===== src/rtl/alu_bist_pkg.sv =====
// alu_bist_pkg: shared types and constants for the ALU BIST engine.
// Rev 1.0
`default_nettype none

package alu_bist_pkg;

  typedef enum logic [1:0] {
    IDLE    = 2'd0,
    DRIVE   = 2'd1,
    CAPTURE = 2'd2,
    DONE    = 2'd3
  } state_t;

  localparam logic [31:0] LFSR_TAPS = 32'h8020_0003;

  localparam int MISR_TAP_A = 31;
  localparam int MISR_TAP_B = 21;
  localparam int MISR_TAP_C = 1;
  localparam int MISR_TAP_D = 0;

  typedef struct packed {
    logic [31:0] a;
    logic [31:0] b;
    logic        sign;
    logic        sub;
  } vec_t;

  // Corner cases that random vectors almost never hit: both overflow and carry/borrow edges.
  localparam vec_t DIR_ADD_OVF    = {32'h7FFF_FFFF, 32'h0000_0001, 1'b1, 1'b0};
  localparam vec_t DIR_SUB_OVF    = {32'h8000_0000, 32'h0000_0001, 1'b1, 1'b1};
  localparam vec_t DIR_CARRY_OUT  = {32'hFFFF_FFFF, 32'h0000_0001, 1'b0, 1'b0};
  localparam vec_t DIR_BORROW     = {32'h0000_0000, 32'h0000_0001, 1'b0, 1'b1};

  function automatic vec_t lfsr_vec(input logic [31:0] l, input logic [15:0] n);
    vec_t v;
    v.a    = l;
    v.b    = {l[15:0], l[31:16]} ^ {16'b0, n};
    v.sign = n[0];
    v.sub  = n[1];
    return v;
  endfunction

endpackage

`default_nettype wire


===== src/rtl/alu_bist_lfsr.sv =====
// alu_bist_lfsr: seedable 32-bit right-shifting Galois LFSR; next_value is the advanced state.
// Rev 1.0
`default_nettype none

module alu_bist_lfsr
  import alu_bist_pkg::*;
(
  input  logic        clk,
  input  logic        rst_n,
  input  logic        load,
  input  logic [31:0] seed,
  input  logic        advance,
  output logic [31:0] value,
  output logic [31:0] next_value
);

  always_comb begin
    next_value = value >> 1;
    if (value[0]) next_value = next_value ^ LFSR_TAPS;
  end

  always_ff @(posedge clk) begin
    if (!rst_n)       value <= 32'd0;
    else if (load)    value <= seed;
    else if (advance) value <= next_value;
  end

endmodule

`default_nettype wire


===== src/rtl/alu_bist.sv =====
// alu_bist: pseudo-random ALU self-test with 32-bit MISR signature compaction.
// Optional macro ALU_BIST_DIRECTED_EN replaces vectors 0-3 with fixed corner cases. Rev 1.0
`default_nettype none

module alu_bist
  import alu_bist_pkg::*;
#(
  parameter int          NUM_VECTORS = 256,
  parameter logic [31:0] SEED        = 32'h0000_0001,
  parameter logic [31:0] GOLDEN_SIG  = 32'h0000_0000
) (
  input  logic        clk,
  input  logic        rst_n,
  input  logic        start,
  output logic        busy,
  output logic        done,
  output logic        pass,
  output logic [31:0] signature,
  output logic [31:0] alu_a,
  output logic [31:0] alu_b,
  output logic        alu_sign,
  output logic        alu_sub,
  input  logic [31:0] alu_p,
  input  logic        alu_overflow
);

  localparam logic [15:0] LAST_IDX = 16'(NUM_VECTORS - 1);

  state_t      state;
  logic [15:0] idx;
  logic [15:0] idx_next;
  logic [31:0] lfsr_value;
  logic [31:0] lfsr_next;
  logic [31:0] l_next;
  logic [31:0] sig_next;
  logic        fb;
  logic        last;
  logic        accept;
  logic        lfsr_adv;
  vec_t        vec_first;
  vec_t        vec_next;

`ifdef ALU_BIST_DIRECTED_EN
  // The LFSR only starts stepping once the directed prefix is exhausted.
  function automatic logic on_lfsr(input logic [15:0] n);
    return n >= 16'd4;
  endfunction

  function automatic vec_t pick_vec(input logic [31:0] l, input logic [15:0] n);
    if (n >= 16'd4) return lfsr_vec(l, n);
    case (n[1:0])
      2'd0:    return DIR_ADD_OVF;
      2'd1:    return DIR_SUB_OVF;
      2'd2:    return DIR_CARRY_OUT;
      default: return DIR_BORROW;
    endcase
  endfunction
`else
  function automatic logic on_lfsr(input logic [15:0] n);
    return n == n;
  endfunction

  function automatic vec_t pick_vec(input logic [31:0] l, input logic [15:0] n);
    return lfsr_vec(l, n);
  endfunction
`endif

  always_comb begin
    fb        = signature[MISR_TAP_A] ^ signature[MISR_TAP_B] ^
                signature[MISR_TAP_C] ^ signature[MISR_TAP_D];
    sig_next  = {signature[30:0], fb} ^ alu_p ^ {31'b0, alu_overflow};
    last      = (idx == LAST_IDX);
    accept    = start && (state == IDLE || state == DONE);
    idx_next  = idx + 16'd1;
    lfsr_adv  = (state == CAPTURE) && !last && on_lfsr(idx);
    l_next    = lfsr_adv ? lfsr_next : lfsr_value;
    vec_first = pick_vec(SEED, 16'd0);
    vec_next  = pick_vec(l_next, idx_next);
  end

  alu_bist_lfsr u_lfsr (
    .clk        (clk),
    .rst_n      (rst_n),
    .load       (accept),
    .seed       (SEED),
    .advance    (lfsr_adv),
    .value      (lfsr_value),
    .next_value (lfsr_next)
  );

  always_ff @(posedge clk) begin
    if (!rst_n) begin
      state     <= IDLE;
      idx       <= 16'd0;
      busy      <= 1'b0;
      done      <= 1'b0;
      pass      <= 1'b0;
      signature <= 32'd0;
      alu_a     <= 32'd0;
      alu_b     <= 32'd0;
      alu_sign  <= 1'b0;
      alu_sub   <= 1'b0;
    end else begin
      case (state)
        IDLE, DONE: begin
          if (accept) begin
            signature <= 32'd0;
            idx       <= 16'd0;
            alu_a     <= vec_first.a;
            alu_b     <= vec_first.b;
            alu_sign  <= vec_first.sign;
            alu_sub   <= vec_first.sub;
            done      <= 1'b0;
            pass      <= 1'b0;
            busy      <= 1'b1;
            state     <= DRIVE;
          end
        end
        DRIVE: state <= CAPTURE;
        CAPTURE: begin
          signature <= sig_next;
          if (last) begin
            busy  <= 1'b0;
            done  <= 1'b1;
            pass  <= (sig_next == GOLDEN_SIG);
            state <= DONE;
          end else begin
            idx      <= idx_next;
            alu_a    <= vec_next.a;
            alu_b    <= vec_next.b;
            alu_sign <= vec_next.sign;
            alu_sub  <= vec_next.sub;
            state    <= DRIVE;
          end
        end
        default: state <= IDLE;
      endcase
    end
  end

endmodule

`default_nettype wire


===== config.mk =====
export PLATFORM = ihp-sg13g2
export DESIGN_NAME = alu_bist
export DESIGN_NICKNAME = d
export VERILOG_FILES = /design/src/rtl/alu_bist_pkg.sv /design/src/rtl/alu_bist_lfsr.sv /design/src/rtl/alu_bist.sv
export SDC_FILE = /design/constraint.sdc
export NUM_CORES = 1
export LEC_CHECK = 0
export CAP_MARGIN = 20
export CORE_AREA = 20 20 177 180
export DETAILED_ROUTE_END_ITERATION = 6
export DIE_AREA = 0 0 197 200
export DONT_BUFFER_PORTS = 1
export GPL_TIMING_DRIVEN = 0
export PLACE_DENSITY = 0.67
export SYNTH_ARGS = -nofsm -noshare
export SYNTH_HDL_FRONTEND = slang
export SYNTH_SLANG_ARGS = --single-unit
export TNS_END_PERCENT = 20

===== constraint.sdc =====
create_clock -name clk -period 2 [get_ports clk]
set_clock_uncertainty 0.2 [all_clocks]
set_input_delay 0 -clock clk [delete_from_list [all_inputs] [get_ports clk]]
set_output_delay 0 -clock clk [all_outputs]
set_load 0.02 [all_outputs]

* Yosys cells after proc, flatten, opt, wreduce, memory -nomap -nowiden *
Index checks and enable logic that the tools add are counted.

operators by class
  reduce and logical (&&, ||, !) cells = 12
  add/sub/neg operators = 1
  bitwise logic cells = 8
  mux-type cells = 29
  equality and inequality tests = 7

operators with widths
  operator                                         number
  two-way mux 32 bit                               7
  one-hot mux 32 bit (2 select lines)              3
  zero test 32 bit                                 1
  two-way mux 16 bit                               2
  one-hot mux 16 bit (2 select lines)              1
  XOR 32 x 1 -> 32 bit                             1
  XOR 32 x 16 -> 32 bit                            1
  XOR 32 bit                                       1
  adder 16 x 1 -> 16 bit (second input constant)   1
  == test 16 x 8 -> 1 bit (second input constant)  1
  one-hot mux 1 bit (2 select lines)               5
  two-way mux 1 bit                                8
  != test 2 bit (second input constant)            3
  one-hot mux 2 bit (3 select lines)               1
  AND reduction 3 bit                              2
  == test 2 bit (second input constant)            2
  two-way mux 2 bit                                2
  NOT 3 -> 4 bit                                   1
  OR reduction 2 bit                               2
  XOR 1 bit                                        3
  == test 2 x 1 -> 1 bit (second input constant)   1
  logical AND 1 bit                                2
  zero test 2 bit                                  1
  AND reduction 2 bit                              1
  other kinds (4)                                  4

word-level totals
  word-level logic and storage cells = 69
  input port bits = 36
  bits in registers = 151
  output and inout port bits = 101

* Logic depth before layout (Yosys ltp) *
Gate-level depths: netlist of run 1.

  depth in word-level cells = 8
  gate-level depth with buffers = 9
  mapped depth without buffers = 5

* Cells and area by module *
From an unflattened synthesis of run 1, not the netlist that was laid out.

second synthesis, totals
  cells, all modules = 811
  area total of the unflattened synthesis = 13,382.4 um^2

by module, submodules not included
  module         cells each  times used  seq. area each (um^2)  area an instance (um^2)
  alu_bist       598         1           4,947.9                10,060.2
  alu_bist_lfsr  213         1           1,567.6                3,322.2

* Worst setup path after synthesis of run 1 *
No wires, ideal clock.

  path type = flip-flop to flip-flop
  start point = reg idx[1]
  end point = reg idx[0]
  path buffers = 3
  data required time = 1.683 ns
  cell stages (with the launch flop) = 9
  library setup time = 0.117 ns
  clock period less this slack = 1.492 ns
  slack = 0.508 ns
  arrival = 1.175 ns
  path through = dfrbpq_1 -> buf_8 -> and4_1 -> nand4_1 -> buf_4 -> a21oi_2 -> buf_8 -> mux2_1 -> and2_1

on the way
  word-level cells in the longest chain between the ends = 3

RTL lines
  item                           line             source
  start: declaration             alu_bist.sv:30   logic [15:0] idx;
  start signal: assignment       alu_bist.sv:128  idx <= idx_next;
  == test 16 x 8 -> 1 bit        alu_bist.sv:72   last = (idx == LAST_IDX);
  != test 2 bit (no line)        -
  AND reduction 3 bit (no line)  -

Every way passes these cells.
A chain may end at the register's enable or synchronous reset.

* Final worst setup path of run 1 *
  start point = reg idx[1]
  end point = reg u_lfsr.value[24]

on the way
  word-level cells in the longest chain between the ends = 4

RTL lines
  item                     line                 source
  == test 16 x 8 -> 1 bit  alu_bist.sv:72
  zero test 1 bit          alu_bist.sv:75       lfsr_adv = (state == CAPTURE) && !last && on_lfsr(idx);
  logical AND 1 bit        alu_bist.sv:75
  two-way mux 32 bit       -
  end signal: assignment   alu_bist_lfsr.sv:25  else if (advance) value <= next_value;
  end: declaration         alu_bist_lfsr.sv:13  output logic [31:0] value,

Every way passes these cells.

==> results of run 1 <==
-- worst reg2reg max path, stage delays in order, from the launching register on --
cell      delay, ns
dfrbpq_2       0.24
buf_8          0.10
buf_2          0.12
and4_1         0.22
nand4_1        0.11
buf_4          0.12
nand2_2        0.06
buf_8          0.09
buf_4          0.12
buf_2          0.10
buf_2          0.13
nand2_1        0.07
a21oi_1        0.09
-- repair_timing --
item / 4_1_cts / 5_1_grt
setup buffers: 2 / 1
setup endpoints to repair: 84 / 70
hold buffers: 39 / 0
pin swaps: 1 / 2
hold endpoints to repair: 63 / 0
gates resized for setup: 8 / 12
-- final cells by class --
class | instances | area (um2)
Fill cell | 1186 | 8691
Sequential cell | 133 | 6519
Multi-Input combinational cell | 467 | 4616
Clock buffer | 49 | 1504
Timing Repair Buffer | 85 | 1036
Tie cell | 133 | 965.3
Buffer | 75 | 854.6
Inverter | 7 | 38.10
Clock inverter | 5 | 27.22
-- logic make-up after synthesis --
kind of cell    after synthesis
buf+inv                      82
mux                           5
simple gates                251
xor+xnor                     69
flops                       133
compound gates              142
other cells                   1
-- sequential cells by signal, summed over array words and instances (netlist names) --
name          cells
u_lfsr.value     32
alu_b            16
idx              16
state             2
busy              1
alu_a            32
pass              1
done              1
signature        32
-- power breakdown --
part	switching, mW	internal, mW	total [mW]
Sequential	0.0328	3.64	3.67
Clock	1.01	2.38	3.38
Combinational	0.216	0.151	0.367
-- per-layer routing --
| layer | routed length [um] | vias up | part of all wire (%) | GRT usage [%] |
|---|---|---|---|---|
| Metal1 | - | 2822 | - | - |
| Metal4 | 1193 | 2 | 4.3 | 0.5152 |
| Metal2 | 14920 | 2612 | 53 | 24.81 |
| Metal5 | 13 | - | 0.046 | 0 |
| Metal3 | 11840 | 171 | 42 | 14.54 |
-- how the worst max path moves through the flow --
stage	from	endpoint	slack [ns]	cells past startpoint
finish	idx[1]$_SDFFE_PN0P_	u_lfsr.value[24]$_SDFF_PP0_	0.11	12
global route	idx[1]$_SDFFE_PN0P_	idx[15]$_SDFFE_PN0P_	0.01	12
CTS	idx[1]$_SDFFE_PN0P_	u_lfsr.value[19]$_SDFF_PP0_	0.003	12
detailed placement	idx[1]$_SDFFE_PN0P_	alu_a[30]$_SDFFE_PN0P_	-0.25	12
global placement	idx[1]$_SDFFE_PN0P_	idx[0]$_SDFFE_PN0P_	0.29	8
floorplan	idx[1]$_SDFFE_PN0P_	idx[0]$_SDFFE_PN0P_	0.51	8
-- layout by cell type (no fill, tap or decap), types with 29 or more instances in the layout --
cell type / instances
dlygate4sd3_1: 39
xnor2_1: 29
tiehi: 133
buf_1: 72
buf_8: 49
nor2_1: 43
dfrbpq_1: 131
xor2_1: 40
a22oi_1: 34
a21oi_1: 92
nand2_1: 120
==> results.md, run 1 <==
* Clk sinks at 133
* Synth top area cells: dfrbpq_1 54%, nand2_1 7.2%, a21oi_1 6.9%
* Initial DRC count at 302
* Post-layout util at 64.16%
* Fin crit share at 94.55%
* R2r endpoint: u_lfsr.value[24]$_SDFF_PP0_
* Tap Cells at 0
* Maxcap violations at 0
* Total power at 7.424 mW
* GRT Total Usage at 9.636%
* Final setup vio count at 0
* Failing checks: fanout limit
* Vias per cell at 5.877
* Worst path max stage delay at 0.24 ns
* Cell taking the most area after synthesis: dfrbpq_1
* Post-route cell area at 15560 um2
* I/O pins at 137
* Worst rel slew slack at 85.81%
* Hold WS at 0.02315 ns
* Crit path max fanout at 8
* Root buffer cell: buf_8
* Synth top cells by count: 133 x dfrbpq_1, 120 x nand2_1, 92 x a21oi_1
* Worst-Skew Late Latency at 0.37 ns
* Core Area at 24250 um2
* DRC Markers at 0
* Crit-path leading delay family: buffers and inverters
* Worst min path class: in2reg
* CP Cell Sequence: buf_8 > buf_2 > and4_1 > nand4_1 > buf_4 > nand2_2 > buf_8 > buf_4 > buf_2 > buf_2 > nand2_1 > a21oi_1
* Number of core rows at 41
* Slew Limit Fails at 0
* Post-synthesis compound-gate area fraction at 11.35%
* Worst Hold End: signature[27]$_SDFFE_PN0P_
* Post-synthesis simple-gate area fraction at 17.93%
* Proportion of layout cells with a drive suffix above 1 at 11.32%
* R2R Setup Slk at 0.11 ns
* Post-route insts no fill at 954
* Xor and xnor area share after synthesis at 8.325%
* Initial Util at 49.61%
* GRT overflow at 0
* Start point of the worst hold path: alu_p[27]
* Element type at the critical path start: flip-flop
* Final worst setup slack at 0.1090 ns
* Setup crit end kind: flip-flop
* F_max at 528.8 MHz
* Place WS at -0.2525 ns
* Largest net degree at the start of global routing at 17
* Die Y at 200 um
* DP HPWL at 21380 um
* Fin crit period at 1.891 ns
* CTS max path bufs at 3
* #FFs+latches synth at 133
* Synth Instances at 683
* Worst R2R Path Depth at 12
* Max-fanout violation count at 1
* Most used cell, CP: buf_2
* Largest family of logic cells by synthesized area: simple AND/OR/NAND/NOR gates
* CTS H-Tree Depth at 5
* Routed WL at 27960 um
* Die ar. at 39400 um2
* Worst-margin pin slew at 0.3558 ns
* Reg-to-reg startpoint: idx[1]$_SDFFE_PN0P_
* CTS Buf Count at 49
* TritonCTS clock tree: built
* Count leader, synth: dfrbpq_1
* Leak at 652.8 nW
* CP required at 2.03 ns
* Die width at 197 um
* Mapped Area at 12030 um2
* Worst path bufs/invs at 7
* CP Data Arrival Time at 1.92 ns
* Placed cell areas at 13300 um2
* Post-DRT Antenna Nets at 0
* Wirelength per Cell at 29.31 um
* Gpl congestion at 0.5452
* Crit path kind: reg2reg
* Synth warnings at 1
* Mux cell area share after synthesis at 0.7541%
* Post-synthesis sequential area ratio at 54.16%
* Layout net count at 987
* Dominant synthesized flop cell: dfrbpq_1
* Hold Path Depth at 4
* Ant. Diodes at 0
* RSZ-0062 raised after global routing: no
* Worst-path clk slew at 0.02 ns
* Slowest CP cell: dfrbpq_2
* Via count at 5607
* Setup_tns at 0 ns
* P per Cell Area at 477.1 nW/um2
* Run status: complete, but fails checks
* Dpl cells at 858
* Avg Inst Size Synth at 17.62 um2
* Top-area cell type share of the netlist area at 54.16%
* Drt pass-1 iters at 5
* First-pass GRT wire length at 42490 um
* Final Hold Viols at 0
* Synth cell types at 33
* Synth-to-Final Area Change at 29.33%
* Vias in the first global route at 5762
* Peak supply drop at 13.20 mV
* Antenna violations before repair at 0
* Port bufs at 0
Power figures use the tool's default switching activity.
==> run 2: changes to the inputs <==
--- a/config.mk
+++ b/config.mk
@@ -7,12 +7,14 @@
 export LEC_CHECK = 0
 export CAP_MARGIN = 20
 export CORE_AREA = 20 20 177 180
+export CTS_CLUSTER_SIZE = 4
 export DETAILED_ROUTE_END_ITERATION = 6
 export DIE_AREA = 0 0 197 200
 export DONT_BUFFER_PORTS = 1
 export GPL_TIMING_DRIVEN = 0
 export PLACE_DENSITY = 0.67
+export SETUP_SLACK_MARGIN = 0.15
 export SYNTH_ARGS = -nofsm -noshare
 export SYNTH_HDL_FRONTEND = slang
 export SYNTH_SLANG_ARGS = --single-unit
-export TNS_END_PERCENT = 20
+export TNS_END_PERCENT = 10
==> run 2 against run 1 <==
  * The run still ends with fanout limit unresolved
  * Clock power is essentially flat
  * Critical path depth is the same
  * Clock-buffer cell count unchanged
  * Die area unchanged
  * Register-to-register slack gained 0.08 ns
  * Wire length up 0.43%
  * Utilization up 0.43 points
  * Combinational power increased by 3%
  * Sequential cell count unchanged
  * Setup slack better by 0.084 ns
  * Power grew 0.11%
==> results.md, run 2 (synthesized netlist as in run 1, its figures left out) <==
* Run status: complete, but fails checks
* Failing checks: fanout limit
* CP required at 2.03 ns
* DP HPWL at 21380 um
* Regs by FF count: alu_a (32), signature (32), u_lfsr.value (32)
* Tap Cells at 0
* Drt pass-1 iters at 5
* CP Data Arrival Time at 1.84 ns
* Die width at 197 um
* Initial Util at 49.61%
* Routed Metal3 length at 11890 um
* Core Area at 24250 um2
* TritonCTS clock tree: built
* GRT overflow at 0
* Routed wl Metal4 at 1514 um
* Final setup vio count at 0
* Die Y at 200 um
* Crit path kind: reg2reg
* Fin crit period at 1.807 ns
* Worst-margin pin slew at 0.3414 ns
* Setup crit end kind: flip-flop
* CTS Buf Count at 49
* F_max at 553.3 MHz
* Wirelength per Cell at 29.44 um
* Total power at 7.432 mW
* Layout net count at 987
* Post-DRT Antenna Nets at 0
* I/O pins at 137
* Final worst setup slack at 0.1928 ns
* Crit path max fanout at 8
* Port bufs at 0
* CTS H-Tree Depth at 5
* Placed cell areas at 13300 um2
* Worst-Skew Late Latency at 0.37 ns
* CTS max path bufs at 3
* Most frequent cells in the layout: 133 x tiehi, 131 x dfrbpq_1, 119 x nand2_1
* Max-fanout violation count at 1
* Vias per cell at 5.945
* Element type at the critical path start: flip-flop
* GRT Total Usage at 9.651%
* Leak at 648.2 nW
* Synth-to-Final Area Change at 30.21%
* Fin crit share at 90.36%
* Proportion of layout cells with a drive suffix above 1 at 11.95%
* Worst min path class: in2reg
* Worst rel slew slack at 86.38%
* Ant. Diodes at 0
* Place WS at -0.2525 ns
* Number of core rows at 41
* Clk sinks at 133
* Die ar. at 39400 um2
* Vias in the first global route at 5771
* Routed WL at 28080 um
* Final Hold Viols at 0
* Gpl congestion at 0.5452
* P per Cell Area at 474.4 nW/um2
* Slew Limit Fails at 0
* Post-route cell area at 15670 um2
* Via count at 5672
* Peak supply drop at 14.29 mV
* Most common cell after layout, fill and taps aside: tiehi
* Initial DRC count at 269
* First-pass GRT wire length at 42560 um
* Metal2 Wirelength at 14640 um
* Largest net degree at the start of global routing at 17
* Maxcap violations at 0
* Worst-path clk slew at 0.02 ns
* Hold WS at 0.02408 ns
* DRC Markers at 0
* RSZ-0062 raised after global routing: yes
* Antenna violations before repair at 0
* Root buffer cell: buf_8
==> run 2: worst max-delay path, stage by stage (launching register included) <==
cell	delay, ns
dfrbpq_2	0.23
buf_8	0.09
buf_4	0.10
and4_1	0.19
nand4_1	0.10
buf_4	0.12
nand2_2	0.06
buf_8	0.09
buf_8	0.09
buf_2	0.09
buf_4	0.12
nand2_1	0.09
a21oi_1	0.09
==> run 2: layer usage <==
layer,vias up,part of all wire (%),global-route usage (%)
Metal1,2829,-,-
Metal3,198,42,14.58
Metal5,-,0.16,0
Metal2,2640,52,24.80
Metal4,5,5.4,0.5381
==> run 2: final timing paths <==
path                         startpoint                     endpoint  slack, ns  cells past startpoint
max                 idx[1]$_SDFFE_PN0P_  u_lfsr.value[22]$_SDFF_PP0_       0.19                     12
min                           alu_p[27]   signature[27]$_SDFFE_PN0P_       0.02                      4
max reg2reg         idx[1]$_SDFFE_PN0P_  u_lfsr.value[22]$_SDFF_PP0_       0.19                     12
min reg2reg  u_lfsr.value[5]$_SDFF_PP0_   u_lfsr.value[5]$_SDFF_PP0_       0.10                      2
==> run 2: layout make-up <==
cell class	instances	area [um2]
Clock inverter	5	27.22
Sequential cell	133	6519
Timing Repair Buffer	85	1112
Inverter	7	38.10
Buffer	75	869.1
Multi-Input combinational cell	467	4630
Clock buffer	49	1504
Fill cell	1185	8586
Tie cell	133	965.3
==> run 2: timing repair <==
action / CTS / global route
setup buffers: 3 / 0
pin swaps: 2 / 3
hold endpoints to repair: 63 / 0
endpoints found under the setup margin: 91 / 81
hold buffers: 39 / 0
gates resized for setup: 20 / 18
==> run 2: metrics by stage <==
stage               std cells  setup TNS [ns]  utilization (%)
floorplan                 815               0                -
global placement          815               0            53.56
detailed placement        858          -13.07            54.85
CTS                       954               0            64.18
global route              954               0            64.60
finish                    954               0            64.60
==> run 2: where the power goes <==
part | internal (mW) | total (mW) | switching [mW]
clock network | 2.37 | 3.38 | 1.00
logic | 0.160 | 0.378 | 0.218
registers | 3.64 | 3.67 | 0.0328
total | 6.18 | 7.43 | 1.25
